<file path="src/rtl/gray_seq_monitor_pkg.sv">
// Shared types and the Gray-to-binary helper for the Gray sequence monitor.
// The helper works on a fixed maximum width so that narrower callers can zero-extend into it.
package gray_mon_pkg;

  localparam int GRAY_MAX_W = 32;

  typedef enum logic [1:0] {ST_EMPTY, ST_SYNC, ST_LOCKED} gray_mon_state_t;

  typedef enum {STEP_INC, STEP_HOLD, STEP_DEC, STEP_ILLEGAL} gray_step_t;

  // Leading zeros decode to zeros, so a zero-extended narrow word keeps its value.
  function automatic logic [GRAY_MAX_W-1:0] gray2bin(input logic [GRAY_MAX_W-1:0] g);
    logic [GRAY_MAX_W-1:0] b;
    b[GRAY_MAX_W-1] = g[GRAY_MAX_W-1];
    for (int i = GRAY_MAX_W - 2; i >= 0; i--) begin
      b[i] = b[i+1] ^ g[i];
    end
    return b;
  endfunction

endpackage

</file>
<file path="src/rtl/gray_seq_monitor_if.sv">
// Sample/result bundle between a Gray counter (master) and the sequence monitor (slave).
// No backpressure: the monitor accepts every valid sample.
interface gray_seq_monitor_if #(
  parameter int DATA_WIDTH = 4,
  parameter int ERR_W      = 8
);

  logic [DATA_WIDTH-1:0] din;
  logic                  din_valid;
  logic [DATA_WIDTH-1:0] bin_out;
  logic                  bin_valid;
  logic                  step_err;
  logic [ERR_W-1:0]      err_count;
  logic                  locked;

  modport master (
    output din, din_valid,
    input  bin_out, bin_valid, step_err, err_count, locked
  );

  modport slave (
    input  din, din_valid,
    output bin_out, bin_valid, step_err, err_count, locked
  );

endinterface

</file>
<file path="src/rtl/gray_seq_monitor_gray2bin_dec.sv">
// Combinational Gray-to-binary decoder, zero latency, no backpressure.
module gray2bin_dec
  import gray_mon_pkg::*;
#(
  parameter int DATA_WIDTH = 4
) (
  input  logic [DATA_WIDTH-1:0] i_gray,
  output logic [DATA_WIDTH-1:0] o_bin
);

  logic [GRAY_MAX_W-1:0] w_bin_ext;
  logic                  w_unused_hi;

  assign w_bin_ext   = gray2bin(GRAY_MAX_W'(i_gray));
  assign o_bin       = w_bin_ext[DATA_WIDTH-1:0];
  assign w_unused_hi = ^w_bin_ext;

endmodule

</file>
<file path="src/rtl/gray_seq_monitor.sv">
// Gray sequence monitor: decodes samples, classifies steps, tracks lock and a saturating error count.
// 1-cycle latency, no backpressure; GRAY_MON_DOWN_EN also accepts down-counting steps.
module gray_seq_monitor
  import gray_mon_pkg::*;
#(
  parameter int DATA_WIDTH = 4,
  parameter int ERR_W      = 8,
  parameter int LOCK_STEPS = 4
) (
  input  logic              i_clk,
  input  logic              i_reset,
  gray_seq_monitor_if.slave mon_bus
);

  localparam int             GOOD_W  = 4;
  localparam logic [ERR_W-1:0] ERR_MAX = {ERR_W{1'b1}};

  gray_mon_state_t       r_state;
  logic [GOOD_W-1:0]     r_good;
  logic [DATA_WIDTH-1:0] r_pb;
  logic [DATA_WIDTH-1:0] r_bin_out;
  logic                  r_bin_valid;
  logic                  r_step_err;
  logic [ERR_W-1:0]      r_err_count;

  gray_mon_state_t       w_state_nxt;
  logic [GOOD_W-1:0]     w_good_nxt;
  logic [GOOD_W-1:0]     w_good_inc;
  logic [DATA_WIDTH-1:0] w_pb_nxt;
  logic [DATA_WIDTH-1:0] w_bin_out_nxt;
  logic                  w_bin_valid_nxt;
  logic                  w_step_err_nxt;
  logic [ERR_W-1:0]      w_err_count_nxt;

  logic [DATA_WIDTH-1:0] w_nb;
  logic [DATA_WIDTH-1:0] w_pb_inc;
  logic [DATA_WIDTH-1:0] w_pb_dec;
  gray_step_t            w_step;
  logic                  w_good_step;

  gray2bin_dec #(
    .DATA_WIDTH(DATA_WIDTH)
  ) u_dec (
    .i_gray(mon_bus.din),
    .o_bin (w_nb)
  );

  assign w_pb_inc   = r_pb + DATA_WIDTH'(1);
  assign w_pb_dec   = r_pb - DATA_WIDTH'(1);
  assign w_good_inc = r_good + GOOD_W'(1);

  always_comb begin
    w_step = STEP_ILLEGAL;
    if (w_nb == w_pb_inc) begin
      w_step = STEP_INC;
    end else if (w_nb == r_pb) begin
      w_step = STEP_HOLD;
`ifdef GRAY_MON_DOWN_EN
    end else if (w_nb == w_pb_dec) begin
      w_step = STEP_DEC;
`endif
    end
  end

  assign w_good_step = (w_step == STEP_INC) || (w_step == STEP_DEC);

  always_comb begin
    w_state_nxt     = r_state;
    w_good_nxt      = r_good;
    w_pb_nxt        = r_pb;
    w_bin_out_nxt   = r_bin_out;
    w_bin_valid_nxt = 1'b0;
    w_step_err_nxt  = 1'b0;
    w_err_count_nxt = r_err_count;

    if (mon_bus.din_valid) begin
      // pb follows every sample, legal or not, so the monitor re-phases after a glitch
      w_pb_nxt        = w_nb;
      w_bin_out_nxt   = w_nb;
      w_bin_valid_nxt = 1'b1;

      case (r_state)
        ST_EMPTY: begin
          w_state_nxt = ST_SYNC;
          w_good_nxt  = '0;
        end
        ST_SYNC: begin
          if (w_good_step) begin
            w_good_nxt = w_good_inc;
            if (w_good_inc == GOOD_W'(LOCK_STEPS)) begin
              w_state_nxt = ST_LOCKED;
            end
          end else if (w_step == STEP_ILLEGAL) begin
            w_good_nxt = '0;
          end
        end
        ST_LOCKED: begin
          if (w_step == STEP_ILLEGAL) begin
            w_state_nxt = ST_SYNC;
            w_good_nxt  = '0;
          end
        end
        default: begin
          w_state_nxt = ST_EMPTY;
          w_good_nxt  = '0;
        end
      endcase

      if ((r_state != ST_EMPTY) && (w_step == STEP_ILLEGAL)) begin
        w_step_err_nxt = 1'b1;
        if (r_err_count != ERR_MAX) begin
          w_err_count_nxt = r_err_count + ERR_W'(1);
        end
      end
    end
  end

  always_ff @(posedge i_clk) begin
    if (i_reset) begin
      r_state     <= ST_EMPTY;
      r_good      <= '0;
      r_pb        <= '0;
      r_bin_out   <= '0;
      r_bin_valid <= 1'b0;
      r_step_err  <= 1'b0;
      r_err_count <= '0;
    end else begin
      r_state     <= w_state_nxt;
      r_good      <= w_good_nxt;
      r_pb        <= w_pb_nxt;
      r_bin_out   <= w_bin_out_nxt;
      r_bin_valid <= w_bin_valid_nxt;
      r_step_err  <= w_step_err_nxt;
      r_err_count <= w_err_count_nxt;
    end
  end

  assign mon_bus.bin_out   = r_bin_out;
  assign mon_bus.bin_valid = r_bin_valid;
  assign mon_bus.step_err  = r_step_err;
  assign mon_bus.err_count = r_err_count;
  assign mon_bus.locked    = (r_state == ST_LOCKED);

endmodule
</file>
<file path="src/flat_wrapper.sv">
// flat-port wrapper written by rule: the top's interface ports become plain ports
module gray_seq_monitor_flat import gray_mon_pkg::*;
#(
  parameter int DATA_WIDTH = 4,
  parameter int ERR_W      = 8,
  parameter int LOCK_STEPS = 4
)
  (i_clk, i_reset, mon_bus_din, mon_bus_din_valid, mon_bus_bin_out, mon_bus_bin_valid, mon_bus_step_err, mon_bus_err_count, mon_bus_locked);
  gray_seq_monitor_if #(.DATA_WIDTH(DATA_WIDTH), .ERR_W(ERR_W)) mon_bus_i ();
  input  logic i_clk;
  input  logic i_reset;
  input wire logic [$bits(mon_bus_i.din)-1:0] mon_bus_din;
  input wire logic [$bits(mon_bus_i.din_valid)-1:0] mon_bus_din_valid;
  output wire logic [$bits(mon_bus_i.bin_out)-1:0] mon_bus_bin_out;
  output wire logic [$bits(mon_bus_i.bin_valid)-1:0] mon_bus_bin_valid;
  output wire logic [$bits(mon_bus_i.step_err)-1:0] mon_bus_step_err;
  output wire logic [$bits(mon_bus_i.err_count)-1:0] mon_bus_err_count;
  output wire logic [$bits(mon_bus_i.locked)-1:0] mon_bus_locked;
  assign mon_bus_i.din = mon_bus_din;
  assign mon_bus_i.din_valid = mon_bus_din_valid;
  assign mon_bus_bin_out = mon_bus_i.bin_out;
  assign mon_bus_bin_valid = mon_bus_i.bin_valid;
  assign mon_bus_step_err = mon_bus_i.step_err;
  assign mon_bus_err_count = mon_bus_i.err_count;
  assign mon_bus_locked = mon_bus_i.locked;
  gray_seq_monitor #(.DATA_WIDTH(DATA_WIDTH), .ERR_W(ERR_W), .LOCK_STEPS(LOCK_STEPS)) u_core (.i_clk(i_clk), .i_reset(i_reset), .mon_bus(mon_bus_i));
endmodule
</file>
<file path="config.mk">
export PLATFORM = asap7
export DESIGN_NAME = gray_seq_monitor_flat
export DESIGN_NICKNAME = d
export VERILOG_FILES = /design/src/rtl/gray_seq_monitor_pkg.sv /design/src/rtl/gray_seq_monitor_if.sv /design/src/rtl/gray_seq_monitor_gray2bin_dec.sv /design/src/rtl/gray_seq_monitor.sv /design/src/flat_wrapper.sv
export SDC_FILE = /design/constraint.sdc
export NUM_CORES = 1
export LEC_CHECK = 0
export ABC_AREA = 0
export BUFFER_PORTS_ARGS = -buffer_cell BUFx2_ASAP7_75t_R
export CORE_ASPECT_RATIO = 1.5
export CORE_MARGIN = 1.2
export CORE_UTILIZATION = 40
export CORNER = BC
export DETAILED_ROUTE_END_ITERATION = 10
export PLACE_DENSITY = 0.62
export SYNTH_ARGS = -nofsm -noshare
export SYNTH_HDL_FRONTEND = slang
export SYNTH_HIERARCHICAL = 1
export SYNTH_MINIMUM_KEEP_SIZE = 0
export SYNTH_SLANG_ARGS = --single-unit
</file>
<file path="constraint.sdc">
# times in ps, capacitances in fF
create_clock -name i_clk -period 270 [get_ports i_clk]
set_clock_uncertainty 15 [all_clocks]
set_input_delay 54 -clock i_clk [delete_from_list [all_inputs] [get_ports i_clk]]
set_output_delay 54 -clock i_clk [all_outputs]
set_load 1 [all_outputs]
</file>
<file path="asap7_excerpts/config.mk">
# Excerpt of asap7/config.mk
# A value set with ?= is a default, which the design's own settings replace.
export DONT_USE_CELLS          = *x1p*_ASAP7* *xp*_ASAP7*
export DONT_USE_CELLS          += SDF* ICG*
export MIN_ROUTING_LAYER       ?= M2
export MIN_CLK_ROUTING_LAYER   ?= M4
export MAX_ROUTING_LAYER       ?= M7
</file>
<file path="asap7_excerpts/tech.lef">
# Excerpt of asap7/lef/asap7_tech_1x_201209.lef
LAYER M2
  TYPE ROUTING ;
  DIRECTION HORIZONTAL ;
  WIDTH 0.018 ;
  PITCH 0.045 0.036 ;
END M2
LAYER M3
  TYPE ROUTING ;
  DIRECTION VERTICAL ;
  PITCH 0.036 ;
  WIDTH 0.018 ;
END M3
LAYER M4
  TYPE ROUTING ;
  DIRECTION HORIZONTAL ;
  PITCH 0.048 ;
  WIDTH 0.024 ;
END M4
LAYER M5
  TYPE ROUTING ;
  DIRECTION VERTICAL ;
  PITCH 0.048 ;
  WIDTH 0.024 ;
END M5
LAYER M6
  TYPE ROUTING ;
  DIRECTION HORIZONTAL ;
  PITCH 0.064 ;
  WIDTH 0.032 ;
END M6
LAYER M7
  TYPE ROUTING ;
  DIRECTION VERTICAL ;
  PITCH 0.064 ;
  WIDTH 0.032 ;
  TYPE ROUTING ;
  DIRECTION VERTICAL ;
END M7
# Excerpt of asap7/lef/asap7sc7p5t_28_R_1x_220121a.lef
SITE asap7sc7p5t
  CLASS CORE ;
  SIZE 0.054 BY 0.270 ;
END asap7sc7p5t
</file>
<file path="asap7_excerpts/setRC.tcl">
# Excerpt of asap7/setRC.tcl
# kohm/um and fF/um, for estimates until the routed wires are extracted.
set_layer_rc -layer M2 -resistance 4.62311E-02 -capacitance 1.84542E-01
set_layer_rc -layer M3 -resistance 3.63251E-02 -capacitance 1.53955E-01
set_layer_rc -layer M4 -resistance 2.03083E-02 -capacitance 1.89434E-01
set_layer_rc -layer M5 -resistance 1.93005E-02 -capacitance 1.71593E-01
set_layer_rc -layer M6 -resistance 1.18619E-02 -capacitance 1.76146E-01
set_layer_rc -layer M7 -resistance 1.25311E-02 -capacitance 1.47030E-01
set_wire_rc -signal -resistance 3.23151E-02 -capacitance 1.73323E-01
set_wire_rc -clock -resistance 5.13971E-02 -capacitance 1.44549E-01
</file>
<file path="asap7_excerpts/cells.lib">
/* Parts of the Liberty data used for synthesis and timing (excerpt, values as in the source).
   Cells: for some kinds of gate, the type with the most instances after synthesis (run 1). It also
   covers part of the worst setup path after layout (run 1). Delay tables are given for some arcs of
   that path, cut to the rows and columns near its slews and loads. Of an arc's conditions, only
   those that set its delay on the path are kept. Units and nominal conditions, the same in each
   file, are given once. Other cells, attributes and tables are omitted. */
/* asap7/lib/NLDM/asap7sc7p5t_AO_RVT_FF_nldm_211120.lib.gz */
library (asap7sc7p5t_AO_RVT_FF_nldm_211120) {
  delay_model : table_lookup;
  capacitive_load_unit (1,ff);
  leakage_power_unit : "1pW";
  time_unit : "1ps";
  voltage_unit : "1V";
  nom_temperature : 0;
  nom_voltage : 0.77;
  operating_conditions (PVT_0P77V_0C) {
    process : 1;
    temperature : 0;
    voltage : 0.77;
  }
  lu_table_template (delay_template_7x7_x1) {
    variable_1 : input_net_transition;
    variable_2 : total_output_net_capacitance;
  }
  cell (AO221x2_ASAP7_75t_R) {
    area : 0.16038;
    pin (Y) {
      direction : output;
      function : "(A1 * A2) + (B1 * B2) + (C)";
      timing () {
        related_pin : "B1";
        timing_sense : positive_unate;
        timing_type : combinational;
        when : "(A1 * !A2 * B2 * !C)";
        cell_fall (delay_template_7x7_x1) {
          index_1 ("10, 20");
          index_2 ("1.44, 2.88, 5.76");
          values ( \
            "24.8461, 27.7736, 32.5087", \
            "27.5704, 30.498, 35.2207" \
          );
        }
      }
    }
    pin (A1) {
      direction : input;
      capacitance : 0.523944;
      rise_capacitance : 0.516695;
      fall_capacitance : 0.523944;
    }
    pin (A2) {
      direction : input;
      capacitance : 0.489429;
      rise_capacitance : 0.487333;
      fall_capacitance : 0.489429;
    }
    pin (B1) {
      direction : input;
      capacitance : 0.570629;
      rise_capacitance : 0.570541;
      fall_capacitance : 0.570629;
    }
    pin (B2) {
      direction : input;
      capacitance : 0.537131;
      rise_capacitance : 0.537131;
      fall_capacitance : 0.532441;
    }
    pin (C) {
      direction : input;
      capacitance : 0.533998;
      rise_capacitance : 0.526702;
      fall_capacitance : 0.533998;
    }
  }
  cell (AOI21x1_ASAP7_75t_R) {
    area : 0.11664;
    pin (Y) {
      direction : output;
      function : "(!A1 * !B) + (!A2 * !B)";
      timing () {
        related_pin : "A1";
        timing_sense : negative_unate;
        timing_type : combinational;
        cell_rise (delay_template_7x7_x1) {
          index_1 ("5, 10, 20, 40");
          index_2 ("0.36, 0.72, 1.44");
          values ( \
            "5.96814, 7.00437, 8.97875", \
            "6.90835, 8.06032, 10.0689", \
            "8.19471, 9.52115, 11.8893", \
            "10.0914, 11.7436, 14.5985" \
          );
        }
      }
    }
    pin (A1) {
      direction : input;
      capacitance : 1.23979;
      rise_capacitance : 1.22328;
      fall_capacitance : 1.23979;
    }
    pin (A2) {
      direction : input;
      capacitance : 1.08977;
      rise_capacitance : 1.08884;
      fall_capacitance : 1.08977;
    }
    pin (B) {
      direction : input;
      capacitance : 1.24162;
      rise_capacitance : 1.24162;
      fall_capacitance : 1.23913;
    }
  }
}
/* asap7/lib/NLDM/asap7sc7p5t_INVBUF_RVT_FF_nldm_220122.lib.gz */
library (asap7sc7p5t_INVBUF_RVT_FF_nldm_211120) {
  lu_table_template (delay_template_7x7_x1) {
    variable_1 : input_net_transition;
    variable_2 : total_output_net_capacitance;
  }
  cell (BUFx2_ASAP7_75t_R) {
    area : 0.0729;
    pin (Y) {
      direction : output;
      function : "A";
      timing () {
        related_pin : "A";
        timing_sense : positive_unate;
        timing_type : combinational;
        cell_fall (delay_template_7x7_x1) {
          index_1 ("5, 10");
          index_2 ("1.44, 2.88, 5.76");
          values ( \
            "13.3951, 15.6055, 19.421", \
            "15.033, 17.2451, 21.0313" \
          );
        }
      }
    }
    pin (A) {
      direction : input;
      capacitance : 0.577042;
      rise_capacitance : 0.577042;
      fall_capacitance : 0.576706;
    }
  }
  cell (INVx1_ASAP7_75t_R) {
    area : 0.04374;
    leakage_power () {
      value : 32.6162;
    }
    pin (Y) {
      direction : output;
      function : "!A";
    }
    pin (A) {
      direction : input;
      capacitance : 0.683716;
      rise_capacitance : 0.683678;
      fall_capacitance : 0.683716;
    }
  }
}
/* asap7/lib/NLDM/asap7sc7p5t_OA_RVT_FF_nldm_211120.lib.gz */
library (asap7sc7p5t_OA_RVT_FF_nldm_211120) {
  cell (OA211x2_ASAP7_75t_R) {
    area : 0.11664;
    leakage_power () {
      value : 109.87;
    }
    pin (Y) {
      direction : output;
      function : "(A1 * B * C) + (A2 * B * C)";
    }
    pin (A1) {
      direction : input;
      capacitance : 0.541166;
      rise_capacitance : 0.536639;
      fall_capacitance : 0.541166;
    }
    pin (A2) {
      direction : input;
      capacitance : 0.570419;
      rise_capacitance : 0.570067;
      fall_capacitance : 0.570419;
    }
    pin (B) {
      direction : input;
      capacitance : 0.437017;
      rise_capacitance : 0.437017;
      fall_capacitance : 0.430291;
    }
    pin (C) {
      direction : input;
      capacitance : 0.447261;
      rise_capacitance : 0.447261;
      fall_capacitance : 0.439142;
    }
  }
}
/* asap7/lib/NLDM/asap7sc7p5t_SIMPLE_RVT_FF_nldm_211120.lib.gz */
library (asap7sc7p5t_SIMPLE_RVT_FF_nldm_250407) {
  lu_table_template (delay_template_7x7) {
    variable_1 : input_net_transition;
    variable_2 : total_output_net_capacitance;
  }
  cell (AND2x2_ASAP7_75t_R) {
    area : 0.08748;
    cell_leakage_power : 91.3895;
    leakage_power () {
      value : 91.3895;
    }
    pin (Y) {
      direction : output;
      function : "(A * B)";
    }
    pin (A) {
      direction : input;
      capacitance : 0.565527;
      rise_capacitance : 0.565527;
      fall_capacitance : 0.554236;
    }
    pin (B) {
      direction : input;
      capacitance : 0.577011;
      rise_capacitance : 0.576139;
      fall_capacitance : 0.577011;
    }
  }
  cell (NAND2x1_ASAP7_75t_R) {
    area : 0.08748;
    cell_leakage_power : 73.0228;
    leakage_power () {
      value : 73.0228;
    }
    pin (Y) {
      direction : output;
      function : "(!A) + (!B)";
    }
    pin (A) {
      direction : input;
      capacitance : 1.07898;
      rise_capacitance : 1.07898;
      fall_capacitance : 1.04531;
    }
    pin (B) {
      direction : input;
      capacitance : 1.08055;
      rise_capacitance : 1.07894;
      fall_capacitance : 1.08055;
    }
  }
  cell (OR3x1_ASAP7_75t_R) {
    area : 0.08748;
    pin (Y) {
      direction : output;
      function : "(A) + (B) + (C)";
      timing () {
        related_pin : "A";
        timing_sense : positive_unate;
        timing_type : combinational;
        cell_fall (delay_template_7x7) {
          index_1 ("10, 20, 40, 80");
          index_2 ("0.72, 1.44");
          values ( \
            "19.2306, 21.7854", \
            "22.079, 24.6317", \
            "26.5332, 29.1725", \
            "33.1559, 35.8486" \
          );
        }
      }
    }
    pin (A) {
      direction : input;
      capacitance : 0.653695;
      rise_capacitance : 0.653695;
      fall_capacitance : 0.652467;
    }
    pin (B) {
      direction : input;
      capacitance : 0.613187;
      rise_capacitance : 0.60146;
      fall_capacitance : 0.613187;
    }
    pin (C) {
      direction : input;
      capacitance : 0.646268;
      rise_capacitance : 0.633163;
      fall_capacitance : 0.646268;
    }
  }
  cell (OR3x4_ASAP7_75t_R) {
    area : 0.13122;
    pin (Y) {
      direction : output;
      function : "(A) + (B) + (C)";
      timing () {
        related_pin : "C";
        timing_sense : positive_unate;
        timing_type : combinational;
        cell_fall (delay_template_7x7) {
          index_1 ("40, 80, 160");
          index_2 ("2.88, 5.76");
          values ( \
            "40.102, 43.4789", \
            "45.6716, 49.1467", \
            "54.7051, 58.2806" \
          );
        }
      }
    }
    pin (A) {
      direction : input;
      capacitance : 0.654447;
      rise_capacitance : 0.654447;
      fall_capacitance : 0.653535;
    }
    pin (B) {
      direction : input;
      capacitance : 0.61331;
      rise_capacitance : 0.601332;
      fall_capacitance : 0.61331;
    }
    pin (C) {
      direction : input;
      capacitance : 0.642274;
      rise_capacitance : 0.629665;
      fall_capacitance : 0.642274;
    }
  }
  cell (XNOR2x1_ASAP7_75t_R) {
    area : 0.17496;
    pin (Y) {
      direction : output;
      function : "(A * B) + (!A * !B)";
      timing () {
        related_pin : "B";
        timing_sense : positive_unate;
        timing_type : combinational;
        when : "A";
        cell_fall (delay_template_7x7) {
          index_1 ("10, 20");
          index_2 ("1.44, 2.88");
          values ( \
            "16.2106, 19.374", \
            "19.1772, 22.3421" \
          );
        }
      }
    }
    pin (A) {
      direction : input;
      capacitance : 1.68122;
      rise_capacitance : 1.63658;
      fall_capacitance : 1.68122;
    }
    pin (B) {
      direction : input;
      capacitance : 1.69924;
      rise_capacitance : 1.68495;
      fall_capacitance : 1.69924;
    }
  }
  cell (XOR2x1_ASAP7_75t_R) {
    area : 0.17496;
    pin (Y) {
      direction : output;
      function : "(A * !B) + (!A * B)";
      timing () {
        related_pin : "A";
        timing_sense : positive_unate;
        timing_type : combinational;
        when : "!B";
        cell_fall (delay_template_7x7) {
          index_1 ("5, 10, 20");
          index_2 ("0.72, 1.44, 2.88, 5.76");
          values ( \
            "16.1267, 17.5596, 19.9396, 23.9679", \
            "17.2522, 18.6806, 21.0694, 25.1057", \
            "19.4802, 20.9008, 23.2876, 27.3363" \
          );
        }
      }
    }
    pin (A) {
      direction : input;
      capacitance : 1.70045;
      rise_capacitance : 1.70045;
      fall_capacitance : 1.6877;
    }
    pin (B) {
      direction : input;
      capacitance : 1.69692;
      rise_capacitance : 1.69692;
      fall_capacitance : 1.63552;
    }
  }
}
/* asap7/lib/NLDM/asap7sc7p5t_SEQ_RVT_FF_nldm_220123.lib */
library (asap7sc7p5t_SEQ_RVT_FF_nldm_220123) {
  cell (DFFHQNx1_ASAP7_75t_R) {
    area : 0.2916;
    leakage_power () {
      value : 150.698;
    }
    pin (QN) {
      direction : output;
      function : "IQN";
    }
    pin (CLK) {
      direction : input;
      capacitance : 0.52201;
      rise_capacitance : 0.517449;
      fall_capacitance : 0.52201;
    }
    pin (D) {
      direction : input;
      capacitance : 0.62135;
      rise_capacitance : 0.62135;
      fall_capacitance : 0.619256;
    }
    ff (IQN,IQNN) {
      clocked_on : "CLK";
      next_state : "!D";
    }
  }
}
</file>
==> After elaboration in Yosys (flattened, before gate mapping) <==
Cells that the tools add are included.
{ "op_classes": {"n_addsub": 3, "eq_ne": 11, "muxes": 11, "bitwise_logic": 4, "n_reduce_logical": 8} }
{ "op_table": {"columns": ["operator", "n"], "rows": [
  ["$eq A32 B3 Y1 const B", 2],
  ["$logic_not A32 Y1", 1],
  ["$mux W32", 1],
  ["$add A4 B1 Y4 const B", 2],
  ["$add A8 B1 Y8 const B", 1],
  ["$eq A4 B4 Y1", 2],
  ["$mux W2", 4],
  ["$mux W4", 2],
  ["$ne A8 B8 Y1 const B", 1],
  ["$pmux W4 S2", 1],
  ["$ne A2 B1 Y1 const B", 3],
  ["$pmux W2 S3", 1],
  ["$eq A4 B3 Y1 const B", 1],
  ["$reduce_and A4 Y1", 1],
  ["$reduce_and A3 Y1", 1],
  ["$xor A1 B1 Y1", 3],
  ["$eq A2 B1 Y1 const B", 1],
  ["$eq A2 B2 Y1 const B", 1],
  ["$logic_not A2 Y1", 1],
  ["$mux W1", 2],
  ["$reduce_bool A2 Y1", 1],
  ["$reduce_or A2 Y1", 1],
  ["$logic_and A1 B1 Y1", 1],
  ["$logic_or A1 B1 Y1", 1],
  ["$not A1 Y1", 1]
]} }
{ "totals": {"reg_bits": 20, "in_bits": 7, "output_inout_bits": 15} }

==> Logic depth before layout (Yosys ltp) <==
Gate-level depths: netlist (run 1).
{ "depth": {"word_depth": 10, "mapped_depth": 9, "depth_no_buf": 8} }

==> Hierarchy <==
The synthesis (run 1) kept the hierarchy.
{ "by_module_without_submodules": {"columns": ["mod", "n_inst", "cells_per_inst", "area_per_inst_um2", "seq_area_each_um2"], "rows": [
  ["gray_seq_monitor", 1, 140, 17.132, 5.832],
  ["gray2bin_dec", 1, 5, 0.744, 0.000]
]} }

==> Least setup slack after synthesis (run 1) <==
No wires, ideal clock.
{ "synth_path": {"kind": "input -> register", "start": "in mon_bus_din[2]", "end": "reg u_core.r_good[3]", "setup_ps": 15.1, "t_arrival_ps": 248.1, "required_time_ps": 239.9, "setup_slack_ps": -8.2, "stages": 9, "cell_sequence": "XOR2x2 -> XOR2x1 -> XNOR2x1 -> OR3x1 -> AO32x2 -> BUFx6f -> OR5x1 -> OAI21x1 -> OA21x2"} }
{ "synth_via": {"elab_chain_len": 10, "word_cells_on_any_way": 14, "classes_between": "eq/ne: 4; mux: 5; bitwise: 3; reduce/logical: 2"} }
{ "synth_lines": {"columns": ["item", "line_no", "text"], "rows": [
  ["start, declared", "flat_wrapper.sv:12", "input wire logic [$bits(mon_bus_i.din)-1:0] mon_bus_din;"],
  ["$xor A1 B1 Y1 * (2 in series)", "gray_seq_monitor_pkg.sv:16", "b[i] = b[i+1] ^ g[i];"],
  ["via u_core.w_nb[1]", "gray_seq_monitor.sv:35", "logic [DATA_WIDTH-1:0] w_nb;"],
  ["$xor A1 B1 Y1", "gray_seq_monitor_pkg.sv:16", null],
  ["$eq A4 B4 Y1", "gray_seq_monitor.sv:56", "end else if (w_nb == r_pb) begin"],
  ["$mux W2", "gray_seq_monitor.sv:56", null],
  ["$mux W32 *", "gray_seq_monitor.sv:54", "if (w_nb == w_pb_inc) begin"],
  ["$eq A32 B3 Y1 (tied with other cells)", "gray_seq_monitor.sv:93, gray_seq_monitor.sv:98", null],
  ["$mux W4 / $logic_or A1 B1 Y1 (equally long branches)", null, null],
  ["$mux W4", "gray_seq_monitor.sv:88", "if (w_good_step) begin"],
  ["$pmux W4 S2 *", "gray_seq_monitor.sv:82", "case (r_state)"],
  ["end signal, assigned", "gray_seq_monitor.sv:129", "r_good <= w_good_nxt;"],
  ["end, declared", "gray_seq_monitor.sv:19", "logic [GOOD_W-1:0] r_good;"]
]} }
The timed path passes the listed nets; every way through them passes the cells marked *.
A chain may end at the register's enable or synchronous reset.

==> Final worst setup path (run 1) <==
{ "layout_path": {"start": "in mon_bus_din[3]", "end": "reg u_core.r_good[1]"} }
{ "layout_via": {"elab_chain_len": 10, "word_cells_on_any_way": 14, "classes_between": "eq/ne: 4; mux: 5; bitwise: 3; reduce/logical: 2"} }
{ "layout_lines": {"columns": ["item", "line_no"], "rows": [
  ["$xor A1 B1 Y1 *", "gray_seq_monitor_pkg.sv:16"],
  ["via u_core.w_nb[2]", "gray_seq_monitor.sv:35"],
  ["$xor A1 B1 Y1 *", "gray_seq_monitor_pkg.sv:16"],
  ["via u_core.w_nb[1]", "gray_seq_monitor.sv:35"],
  ["$xor A1 B1 Y1", "gray_seq_monitor_pkg.sv:16"],
  ["$eq A4 B4 Y1", "gray_seq_monitor.sv:56"],
  ["$mux W2", "gray_seq_monitor.sv:56"],
  ["$mux W32 *", "gray_seq_monitor.sv:54"],
  ["$eq A32 B3 Y1 (tied with other cells)", "gray_seq_monitor.sv:93, gray_seq_monitor.sv:98"],
  ["$mux W4 / $logic_or A1 B1 Y1 (equally long branches)", null],
  ["$mux W4", "gray_seq_monitor.sv:88"],
  ["$pmux W4 S2 *", "gray_seq_monitor.sv:82"]
]} }
Marked as above.

==> The excerpt's cells in the synthesized netlist (run 1) <==
{ "synth_cells_by_type": {"columns": ["cell", "n", "total_area_um2"], "rows": [
  ["INVx1", 26, 1.137],
  ["DFFHQNx1", 20, 5.832],
  ["NAND2x1", 10, 0.875],
  ["AND2x2", 8, 0.700],
  ["OA211x2", 7, 0.816],
  ["OR3x1", 6, 0.525],
  ["XNOR2x1", 4, 0.700],
  ["BUFx2", 4, 0.292],
  ["AOI21x1", 2, 0.233],
  ["XOR2x1", 1, 0.175],
  ["AO221x2", 1, 0.160],
  ["OR3x4", 1, 0.131],
  ["types not in the excerpt (20)", 55, 6.299],
  ["all cells", 145, 17.875]
]} }

==> Cell delays on the worst setup path of the routed design (run 1) <==
Loads are pin plus wire capacitance. Wire resistance can move a delay away from a plain table lookup.
{ "layout_path_start": {"kind": "input -> register", "input_arrival_ps": 54.0} }
{ "layout_path_arcs": {"columns": ["cell", "arc", "edges", "wire_delay_in_ps", "input_slew_ps", "fanout", "load_cap_fF", "arc_delay_ps"], "rows": [
  ["BUFx2", "A->Y", "fall->fall", 0.1, 0.2, 2, 1.89, 12.5],
  ["XOR2x2", "B->Y", "fall->fall", 0.1, 8.2, 3, 4.30, 24.1],
  ["XOR2x1", "A->Y", "fall->fall", 0.2, 16.1, 2, 2.38, 21.6],
  ["XNOR2x1", "B->Y", "fall->fall", 0.2, 16.4, 3, 2.55, 20.5],
  ["OR3x1", "A->Y", "fall->fall", 0.2, 21.1, 1, 0.58, 21.8],
  ["AO32x2", "B2->Y", "fall->fall", 0.1, 7.9, 15, 13.17, 42.7],
  ["OR3x4", "C->Y", "fall->fall", 2.5, 42.3, 1, 0.59, 37.7],
  ["AO221x2", "B1->Y", "fall->fall", 0.0, 11.1, 1, 1.37, 25.0],
  ["AOI21x1", "A1->Y", "fall->rise", 0.1, 10.3, 1, 0.73, 8.1]
]} }
{ "layout_capture": {"t_arrival_ps": 271.5, "required_time_ps": 280.2, "setup_slack_ps": 8.7} }

==> results by group, run 1 <==
Power
  – Power Total: 233 uW
  – P per Cell Area: 11000 mW/mm^2
  – Cell leakage power: 13.3 nW
  – Peak supply drop: 3.95 mV

Final layout
  – Most common cell after layout, fill and taps aside: INVx1
  – NumNets Final: 177
  – Fin util: 0.503
  – ANT cells: 0
  – Most frequent cells in the layout: INVx1 (26), BUFx2 (24), DFFHQNx1 (20)
  – Final std cells w/o fill: 227
  – Area grow syn2layout: 18.9%
  – Proportion of layout cells with a drive suffix above 1: 0.402

Clock network
  – Post-cts sizing count: 0
  – Clock transition at path regs: 28 ps
  – Clock Latency Late Sink: 35 ps
  – Clock tree buffer depth: 2
  – Clk root buf: BUFx2
  – Hold_buf cts: 0
  – # H-tree levels: 1
  – CTS tree: done
  – Clk sinks: 20
  – # Post-CTS Setup Buffers: 0
  – Number of CTS-inserted buffers: 3

Synthesis
  – Post-synthesis xor/xnor area fraction: 0.103
  – Largest family of logic cells by synthesized area: simple AND/OR/NAND/NOR gates
  – Compound-cell area share of the yosys netlist: 0.171
  – Mapped Cells: 145
  – Mapped cell area: 17.9 um^2
  – Mean Syn Cell Area: 0.123 um^2
  – Post-synthesis adder-cell area fraction: 0
  – FFs w/ async S/R, synth: 0
  – Simple-gate portion of the synthesized area: 0.290
  – #FFs+latches synth: 20
  – Post-Syn Nets: 152
  – Netlist cell types: 32
  – Yosys warning total: 34
  – Sequential area share after synthesis: 0.326
  – Ys flop type: DFFHQNx1

Timing
  – Final Hold Slack: 18.3 ps
  – Final period util: 0.968
  – Final Hold Fails: 0
  – Post-layout min period: 261 ps
  – Worst slew pin tran: 62.9 ps
  – Unrepaired setup endpoints after global routing: no
  – Slew margin rel.: 0.804
  – Fin. max-slew vios: 0
  – # setup viols final: 0
  – FMAX: 3830 MHz

Route
  – WL M2: 120 um
  – Final WL: 315 um
  – Remaining DRCs: 0
  – Antenna viol nets, final: 0
  – Routed wl M3: 158 um
  – Via count: 1221
  – Post-DR vias/cell: 5.38
  – Drt initial violations: 54
  – Total iterations of the first detailed-routing run: 4
  – M4 Routed Length: 24 um
  – Average wire per standard cell: 1.39 um

Global routing
  – First-pass GRT wire length: 525 um
  – Pin count of the biggest net entering global routing: 16
  – Total Routing Usage GR: 0.0487
  – Number of global-route vias before repair: 1267
  – Total gr overflow: 0

Floorplanning
  – Cell Rows: 29
  – Core area: 42.3 um^2
  – Initial Utilization: 0.423
  – Die area: 83.2 um^2
  – Chip width: 7.86 um
  – I/O pin total: 22
  – Die H: 10.6 um

Worst setup path
  – Buffer and inverter count on the worst path: 1
  – CP Max Fanout: 15
  – Slowest-stage cell, CP: AO32x2
  – Worst EP arrival: 271 ps
  – Top delay family on crit path: compound AO/OA/AOI/OAI gates
  – Worst Path Required: 280 ps
  – Cells along the critical path: BUFx2 > XOR2x2 > XOR2x1 > XNOR2x1 > OR3x1 > AO32x2 > OR3x4 > AO221x2 > AOI21x1
  – Setup crit end kind: register
  – Largest stage delay, worst path: 43 ps
  – Type of origin of the critical path: primary input
  – Kind of critical path: in2reg

Run
  – MaxCap Viol Count: 0

Worst hold path
  – Hold WC Path Type: in2reg

Placement
  – HPWL after detailed placement: 243 um
  – Placed cells: 223
  – IO buf count: 21
  – Gp weighted congestion: 0.461

Status
  – Status: finished clean
## power by group
group          switching (mW)  internal [mW]
Combinational          0.0281         0.0292
Sequential            0.00537          0.115
Clock                  0.0382         0.0173
## layer usage
metal,GRT usage,part of all wire
M4,0.0194,0.076
M6,0,0
M5,0.0205,0.035
M3,0.100,0.50
M2,0.0960,0.38
M7,0,0
## state kept, by name (all words and copies together) (netlist names)
name,cells
u_core/mon_bus.step_err,1
u_core/mon_bus.bin_out,4
u_core/r_good,4
u_core/mon_bus.bin_valid,1
u_core/mon_bus.err_count,8
u_core/r_state,2
## synthesized netlist by cell type, types with 3 or more instances
master    count  area share
AND2x2        8       0.039
XNOR2x1       4       0.039
XNOR2x2       5       0.045
OR4x1         4       0.023
AND3x1        4       0.020
OA211x2       7       0.046
INVx1        26       0.064
OA21x2        6       0.034
AO21x1        5       0.024
DFFHQNx1     20        0.33
BUFx6f        3       0.024
NOR2x1        6       0.029
AND4x1        4       0.023
OAI21x1       3       0.020
BUFx2         4       0.016
NAND2x1      10       0.049
OR3x1         6       0.029
## final cells by class
class                      instances  area, um^2
timing repair buffer              28        2.20
multi-input combinational         91        10.1
clock buffer                       3       0.219
tap                               58        1.69
inverter                          26        1.14
clock inverter                     1      0.0729
fill                             244        21.0
sequential                        20        5.83
## cell families after synthesis
| kind of cell | after synthesis |
|---|---|
| buffers and inverters | 34 |
| AOI/OAI and AO/OA | 27 |
| and+or+nand+nor | 53 |
| xor gates and xnor gates | 11 |
| DFF | 20 |
## through the flow
stage | worst slack (ps) | area [um^2] | setup TNS [ps]
6_report | 8.73 | 21.3 | 0
5_1_grt | 4.01 | 21.3 | 0
4_1_cts | 10.0 | 21.3 | 0
3_5_place_dp | -29.0 | 21.0 | -282
3_3_place_gp | -27.3 | 21.0 | -260
2_1_floorplan | -3.78 | 17.9 | -13.5
## worst register-to-register path, stage by stage (launching register included)
cell and delay (ps):
DFFHQNx1 60, NOR3x1 23, OR4x1 28, AO32x2 42, OR3x4 40, AO221x2 25
AOI21x1 8
## final timing paths
path / start / slack [ps] / endpoint / cells after the start
hold reg to reg: u_core/mon_bus.err_count[0] / 30 / u_core/mon_bus.err_count[0] / 1
setup reg to reg: u_core/mon_bus.bin_out[1] / 18 / u_core/r_good[1] / 6
setup / recovery: mon_bus_din[3] / 9 / u_core/r_good[1] / 9
hold / removal: i_reset / 18 / u_core/r_good[1] / 2
Note: power is estimated with default switching activity, not from simulation.
==> inputs of run 2 (changes only) <==
- ABC_AREA: 0 -> 1
- CORE_MARGIN: 1.2 -> 3
- CTS_CLUSTER_DIAMETER: default -> 25
==> results by group, run 2 <==
Synthesis
  – Simple-gate portion of the synthesized area: 0.327
  – Netlist cell types: 22
  – Largest family of logic cells by synthesized area: simple AND/OR/NAND/NOR gates
  – Ys flop type: DFFHQNx1
  – Mapped cell area: 21.2 um^2
  – Compound-cell area share of the yosys netlist: 0.225
  – Count leader, synth: INVx1
  – #FFs+latches synth: 20
  – Most frequent cells after synthesis: INVx1 (29), NAND2x1 (26), DFFHQNx1 (20)
  – Post-synthesis adder-cell area fraction: 0
  – Share of the synthesized area in the top cell type: 0.275
  – Mapped Cells: 178
  – Synth top area cells: DFFHQNx1 (28%), NAND2x1 (11%), AOI21x1 (8.8%), NOR2x1 (6.6%), XOR2x2 (6.1%)
  – Yosys top cell by area: DFFHQNx1
  – FFs w/ async S/R, synth: 0
  – Sequential area share after synthesis: 0.275
  – Yosys warning total: 34
  – Post-Syn Nets: 185
  – Post-synthesis xor/xnor area fraction: 0.0930
  – Mean Syn Cell Area: 0.119 um^2

Floorplanning
  – Die H: 14.9 um
  – Core area: 50.9 um^2
  – Chip width: 11.9 um
  – I/O pin total: 22
  – Cell Rows: 32
  – Initial Utilization: 0.416
  – Die area: 178 um^2

Final layout
  – Largest register FFs: 8
  – Final std cells w/o fill: 284
  – Most frequent cells in the layout: INVx1 (28), BUFx2 (24), NAND2x1 (23)
  – NumNets Final: 228
  – Fin util: 0.528
  – ANT cells: 0
  – Proportion of layout cells with a drive suffix above 1: 0.400
  – Area grow syn2layout: 26.9%
  – Most common cell after layout, fill and taps aside: INVx1

Clock network
  – Clock Latency Late Sink: 35 ps
  – Clk sinks: 20
  – Post-cts sizing count: 0
  – Clock tree buffer depth: 2
  – CTS tree: done
  – # Post-CTS Setup Buffers: 0
  – # H-tree levels: 1
  – Clk root buf: BUFx2
  – Number of CTS-inserted buffers: 3
  – Hold_buf cts: 0
  – Clock transition at path regs: 27 ps

Timing
  – FMAX: 3930 MHz
  – Fin. max-slew vios: 0
  – Unrepaired setup endpoints after global routing: no
  – Post-layout min period: 254 ps
  – Worst slew pin tran: 48.5 ps
  – Final period util: 0.942
  – Setup_tns: 0 ps
  – Final Hold Slack: 12.0 ps
  – # setup viols final: 0
  – Final Hold Fails: 0
  – Slew margin rel.: 0.849

Global routing
  – Total Routing Usage GR: 0.0290
  – Pin count of the biggest net entering global routing: 13
  – First-pass GRT wire length: 671 um
  – Number of global-route vias before repair: 1455
  – Total gr overflow: 0

Run
  – MaxCap Viol Count: 0

Placement
  – Gp weighted congestion: 0.502
  – IO buf count: 21
  – Placed cells: 280
  – HPWL after detailed placement: 357 um

Worst setup path
  – Largest stage delay, worst path: 30 ps
  – Top delay family on crit path: simple AND/OR/NAND/NOR gates
  – Buffer and inverter count on the worst path: 3
  – Kind of critical path: in2reg
  – Worst Path Required: 278 ps
  – CP Max Fanout: 4
  – Setup crit end kind: register
  – Worst EP arrival: 262 ps
  – Slowest-stage cell, CP: XOR2x2
  – Type of origin of the critical path: primary input
  – Cells along the critical path: BUFx2 > XOR2x2 > NAND2x2 > AOI21x1 > NOR2x2 > NOR2x2 > OAI21x1 > NAND2x2 > INVx2 > OAI21x1 > NOR2x2 > NAND2x2 > BUFx6f > NAND2x1 > AOI21x1

Route
  – Drt initial violations: 14
  – Total iterations of the first detailed-routing run: 2
  – Average wire per standard cell: 1.43 um
  – Remaining DRCs: 0
  – Antenna viol nets, final: 0
  – Post-DR vias/cell: 5.14
  – Via count: 1461
  – Final WL: 406 um

Power
  – Cell leakage power: 16.8 nW
  – Peak supply drop: 4.82 mV
  – Switching share of power: 0.340
  – Seq pwr share: 0.428
  – Power Total: 284 uW
  – Clock power frac: 0.212
  – Comb power frac: 0.359
  – P per Cell Area: 10600 mW/mm^2
  – Internal power: 188 uW
  – Net Switching: 96.5 uW

Worst hold path
  – Hold WC Path Type: in2reg

Status
  – Status: finished clean
## run 2: changes by cell type in the layout (fill, tap and decap cells not counted), sizes merged, moves of 7 or more
cell,previous run,this run
XNOR2,9,1
NAND2,10,28
NOR2,6,22
AOI21,2,16
OR3,8,1
BUF,31,45
XOR2,2,11
OA211,7,0
## run 2: metrics by stage
stage	cell area, um^2	worst slack [ps]
after floorplan	21.5	-20.2
after global placement	26.5	-18.0
after detailed placement	26.5	-20.3
after CTS	26.9	16.6
after global routing	26.9	8.21
final	26.9	15.8
## run 2: layout make-up
class	instances	area (um^2)
repair buffers	41	3.40
multi-input cells	123	13.9
inverters	32	1.49
well taps	64	1.87
flip-flops and latches	20	5.83
clock buffers	4	0.335
fillers	289	24.0
## run 2: logic make-up after synthesis
| kind of cell | Yosys count |
|---|---|
| simple gates | 68 |
| xor+xnor | 12 |
| flops | 20 |
| buf+inv | 35 |
| compound gates | 43 |
## run 2: worst paths after layout
| check | startpoint | endpoint | depth (start not counted) | slack, ps |
|---|---|---|---|---|
| max | mon_bus_din[3] | u_core/mon_bus.err_count[4] | 15 | 16 |
| min | i_reset | u_core/r_good[0] | 2 | 12 |
| max reg2reg | u_core/mon_bus.bin_out[0] | u_core/mon_bus.err_count[4] | 11 | 38 |
| min reg2reg | u_core/r_good[1] | u_core/r_good[1] | 2 | 37 |
## run 2: power groups by stage
stage | logic, mW | registers, mW | clock network (mW)
global placement | 0.102 | 0.126 | 0
floorplan | 0.0722 | 0.126 | 0
global route | 0.107 | 0.122 | 0.0648
finish | 0.102 | 0.122 | 0.0603
CTS | 0.103 | 0.122 | 0.0623
detailed placement | 0.103 | 0.126 | 0
## run 2: metal layers
layer / wire (um) / part of all wire / global-route usage / vias to the layer above
M5: 4 / 0.0099 / 0.00597 / 0
M6: 0 / 0 / 0 / 0
M3: 228 / 0.56 / 0.0665 / 43
M1: - / - / - / 634
M2: 125 / 0.31 / 0.0480 / 775
M7: 0 / 0 / 0 / -
M4: 47 / 0.12 / 0.0190 / 9
==> inputs of run 3 (changes only) <==
- SYNTH_HIERARCHICAL: 1 -> default
- SYNTH_MINIMUM_KEEP_SIZE: 0 -> default
==> results by group, run 3 <==
Timing
  – Worst slew pin tran: 70.6 ps
  – Slew margin rel.: 0.779
  – Final period util: 0.922
  – Post-layout min period: 249 ps
  – FMAX: 4020 MHz
  – # setup viols final: 0
  – Final Hold Fails: 0
  – Final worst slack: 21.0 ps
  – Fin. max-slew vios: 0
  – Unrepaired setup endpoints after global routing: no

Worst setup path
  – Cells along the critical path: NOR2x1 > NAND2x1 > NOR2x1 > AND2x2 > NAND2x1 > NOR2x1 > AND2x4 > NOR2x1 > NAND3x1 > AOI21x1
  – CP Max Fanout: 8
  – Crit path launch: u_core.mon_bus.err_count[1]
  – Most frequent CP cell: NOR2x1
  – Type of origin of the critical path: register
  – Slowest-stage cell, CP: DFFHQNx1
  – Worst reg-to-reg path cell count: 10
  – Setup crit end kind: register
  – Top delay family on crit path: simple AND/OR/NAND/NOR gates
  – Worst Path Required: 279 ps
  – Worst EP arrival: 258 ps
  – Worst path depth: 10
  – Buffer and inverter count on the worst path: 0
  – Kind of critical path: reg2reg
  – RR Startpoint: u_core.mon_bus.err_count[1]
  – Largest stage delay, worst path: 48 ps

Global routing
  – First-pass GRT wire length: 696 um
  – Pin count of the biggest net entering global routing: 16
  – Number of global-route vias before repair: 1519
  – Total Routing Usage GR: 0.0292
  – Total gr overflow: 0

Synthesis
  – Post-Syn Nets: 186
  – #FFs+latches synth: 20
  – FFs w/ async S/R, synth: 0
  – Yosys warning total: 1
  – Post-synthesis xor/xnor area fraction: 0.0800
  – Simple-gate portion of the synthesized area: 0.298
  – Compound-cell area share of the yosys netlist: 0.260
  – Mapped cell area: 22.4 um^2
  – Largest family of logic cells by synthesized area: simple AND/OR/NAND/NOR gates
  – Most frequent cells after synthesis: INVx1 (29), DFFHQNx1 (20), OAI21x1 (16)
  – Post-synthesis adder-cell area fraction: 0
  – Yosys top cell by area: DFFHQNx1
  – Ys flop type: DFFHQNx1
  – Sequential area share after synthesis: 0.260
  – Netlist cell types: 28
  – Mapped Cells: 179
  – Count leader, synth: INVx1
  – Share of the synthesized area in the top cell type: 0.260
  – Synth top area cells: DFFHQNx1 (26%), OAI21x1 (8.3%), NAND3x1 (7.9%), AOI21x1 (7.8%), XOR2x2 (6.4%)
  – Mean Syn Cell Area: 0.125 um^2

Route
  – Drt initial violations: 30
  – Via count: 1430
  – Total iterations of the first detailed-routing run: 4
  – Average wire per standard cell: 1.51 um
  – Post-DR vias/cell: 5.20
  – Antenna viol nets, final: 0
  – Remaining DRCs: 0
  – Final WL: 414 um

Final layout
  – NumNets Final: 217
  – Proportion of layout cells with a drive suffix above 1: 0.378
  – Area grow syn2layout: 18.8%
  – Most common cell after layout, fill and taps aside: INVx1
  – Most frequent cells in the layout: INVx1 (29), BUFx2 (24), DFFHQNx1 (20)
  – Final std cells w/o fill: 275
  – ANT cells: 0
  – Final cell area excluding filler cells: 26.6 um^2
  – Largest register FFs: 8

Clock network
  – Clock Latency Late Sink: 36 ps
  – Clk root buf: BUFx2
  – CTS tree: done
  – # H-tree levels: 1
  – Post-cts sizing count: 0
  – Hold_buf cts: 0
  – Clock transition at path regs: 27 ps
  – Clk sinks: 20
  – # Post-CTS Setup Buffers: 0
  – Clock tree buffer depth: 2
  – Number of CTS-inserted buffers: 3

Floorplanning
  – Core area: 53.9 um^2
  – Initial Utilization: 0.416
  – Chip width: 12.1 um
  – Cell Rows: 33
  – Die H: 15.2 um
  – Die area: 184 um^2
  – I/O pin total: 22

Power
  – Peak supply drop: 1.68 mV
  – Cell leakage power: 15.9 nW
  – P per Cell Area: 10700 mW/mm^2

Placement
  – Post-Place Setup Slack: -7.97 ps
  – HPWL after detailed placement: 361 um
  – Placed cells: 271
  – Gp weighted congestion: 0.542
  – Cell Area, Placed: 26.3 um^2
  – IO buf count: 21

Worst hold path
  – Hold Startpoint: mon_bus_din[3]
  – Hold WC Path Type: in2reg
  – Worst Hold Path Cells: 2

Status
  – Status: finished clean

Run
  – MaxCap Viol Count: 0
-- run 3: final timing paths --
path                            endpoint  slack [ps]
min reg2reg  u_core.mon_bus.err_count[7]          31
max reg2reg  u_core.mon_bus.err_count[2]          21
min                       u_core.r_pb[3]          25
max          u_core.mon_bus.err_count[2]          21
-- run 3: report_power, final --
part | switching, mW | total, mW | internal, mW | leakage [nW]
Combinational | 0.0597 | 0.103 | 0.0430 | 12.4
Clock | 0.0377 | 0.0618 | 0.0241 | 0.217
Sequential | 0.00473 | 0.121 | 0.117 | 3.26
-- run 3: cell families after synthesis --
family / count (synthesis)
AND/OR/NAND/NOR: 56
AO/OA/AOI/OAI: 52
XOR/XNOR: 11
flip-flops: 20
buffers and inverters: 40
-- run 3: metrics by stage --
stage               utilization  power, mW  setup TNS, ps  hold WS, ps
floorplan                     -      0.208              0         30.6
global placement          0.488      0.229          -25.2         30.8
detailed placement        0.488      0.230          -61.9         30.9
CTS                       0.494      0.289              0         24.8
global route              0.494      0.295              0         24.4
finish                    0.494      0.286              0         24.6
-- run 3: area by class of cell --
cell class | count | area, um^2
Inverter | 33 | 1.53
Clock buffer | 4 | 0.335
Multi-Input combinational cell | 119 | 14.3
Tap cell | 66 | 1.92
Fill cell | 303 | 27.3
Timing Repair Buffer | 33 | 2.70
Sequential cell | 20 | 5.83
-- run 3: layer usage --
layer,track usage,wire [um],up-vias
M1,-,-,623
M2,0.0489,139,745
M5,0.00900,10,0
M6,0,0,0
M7,0,0,-
M4,0.0186,47,10
M3,0.0646,215,52
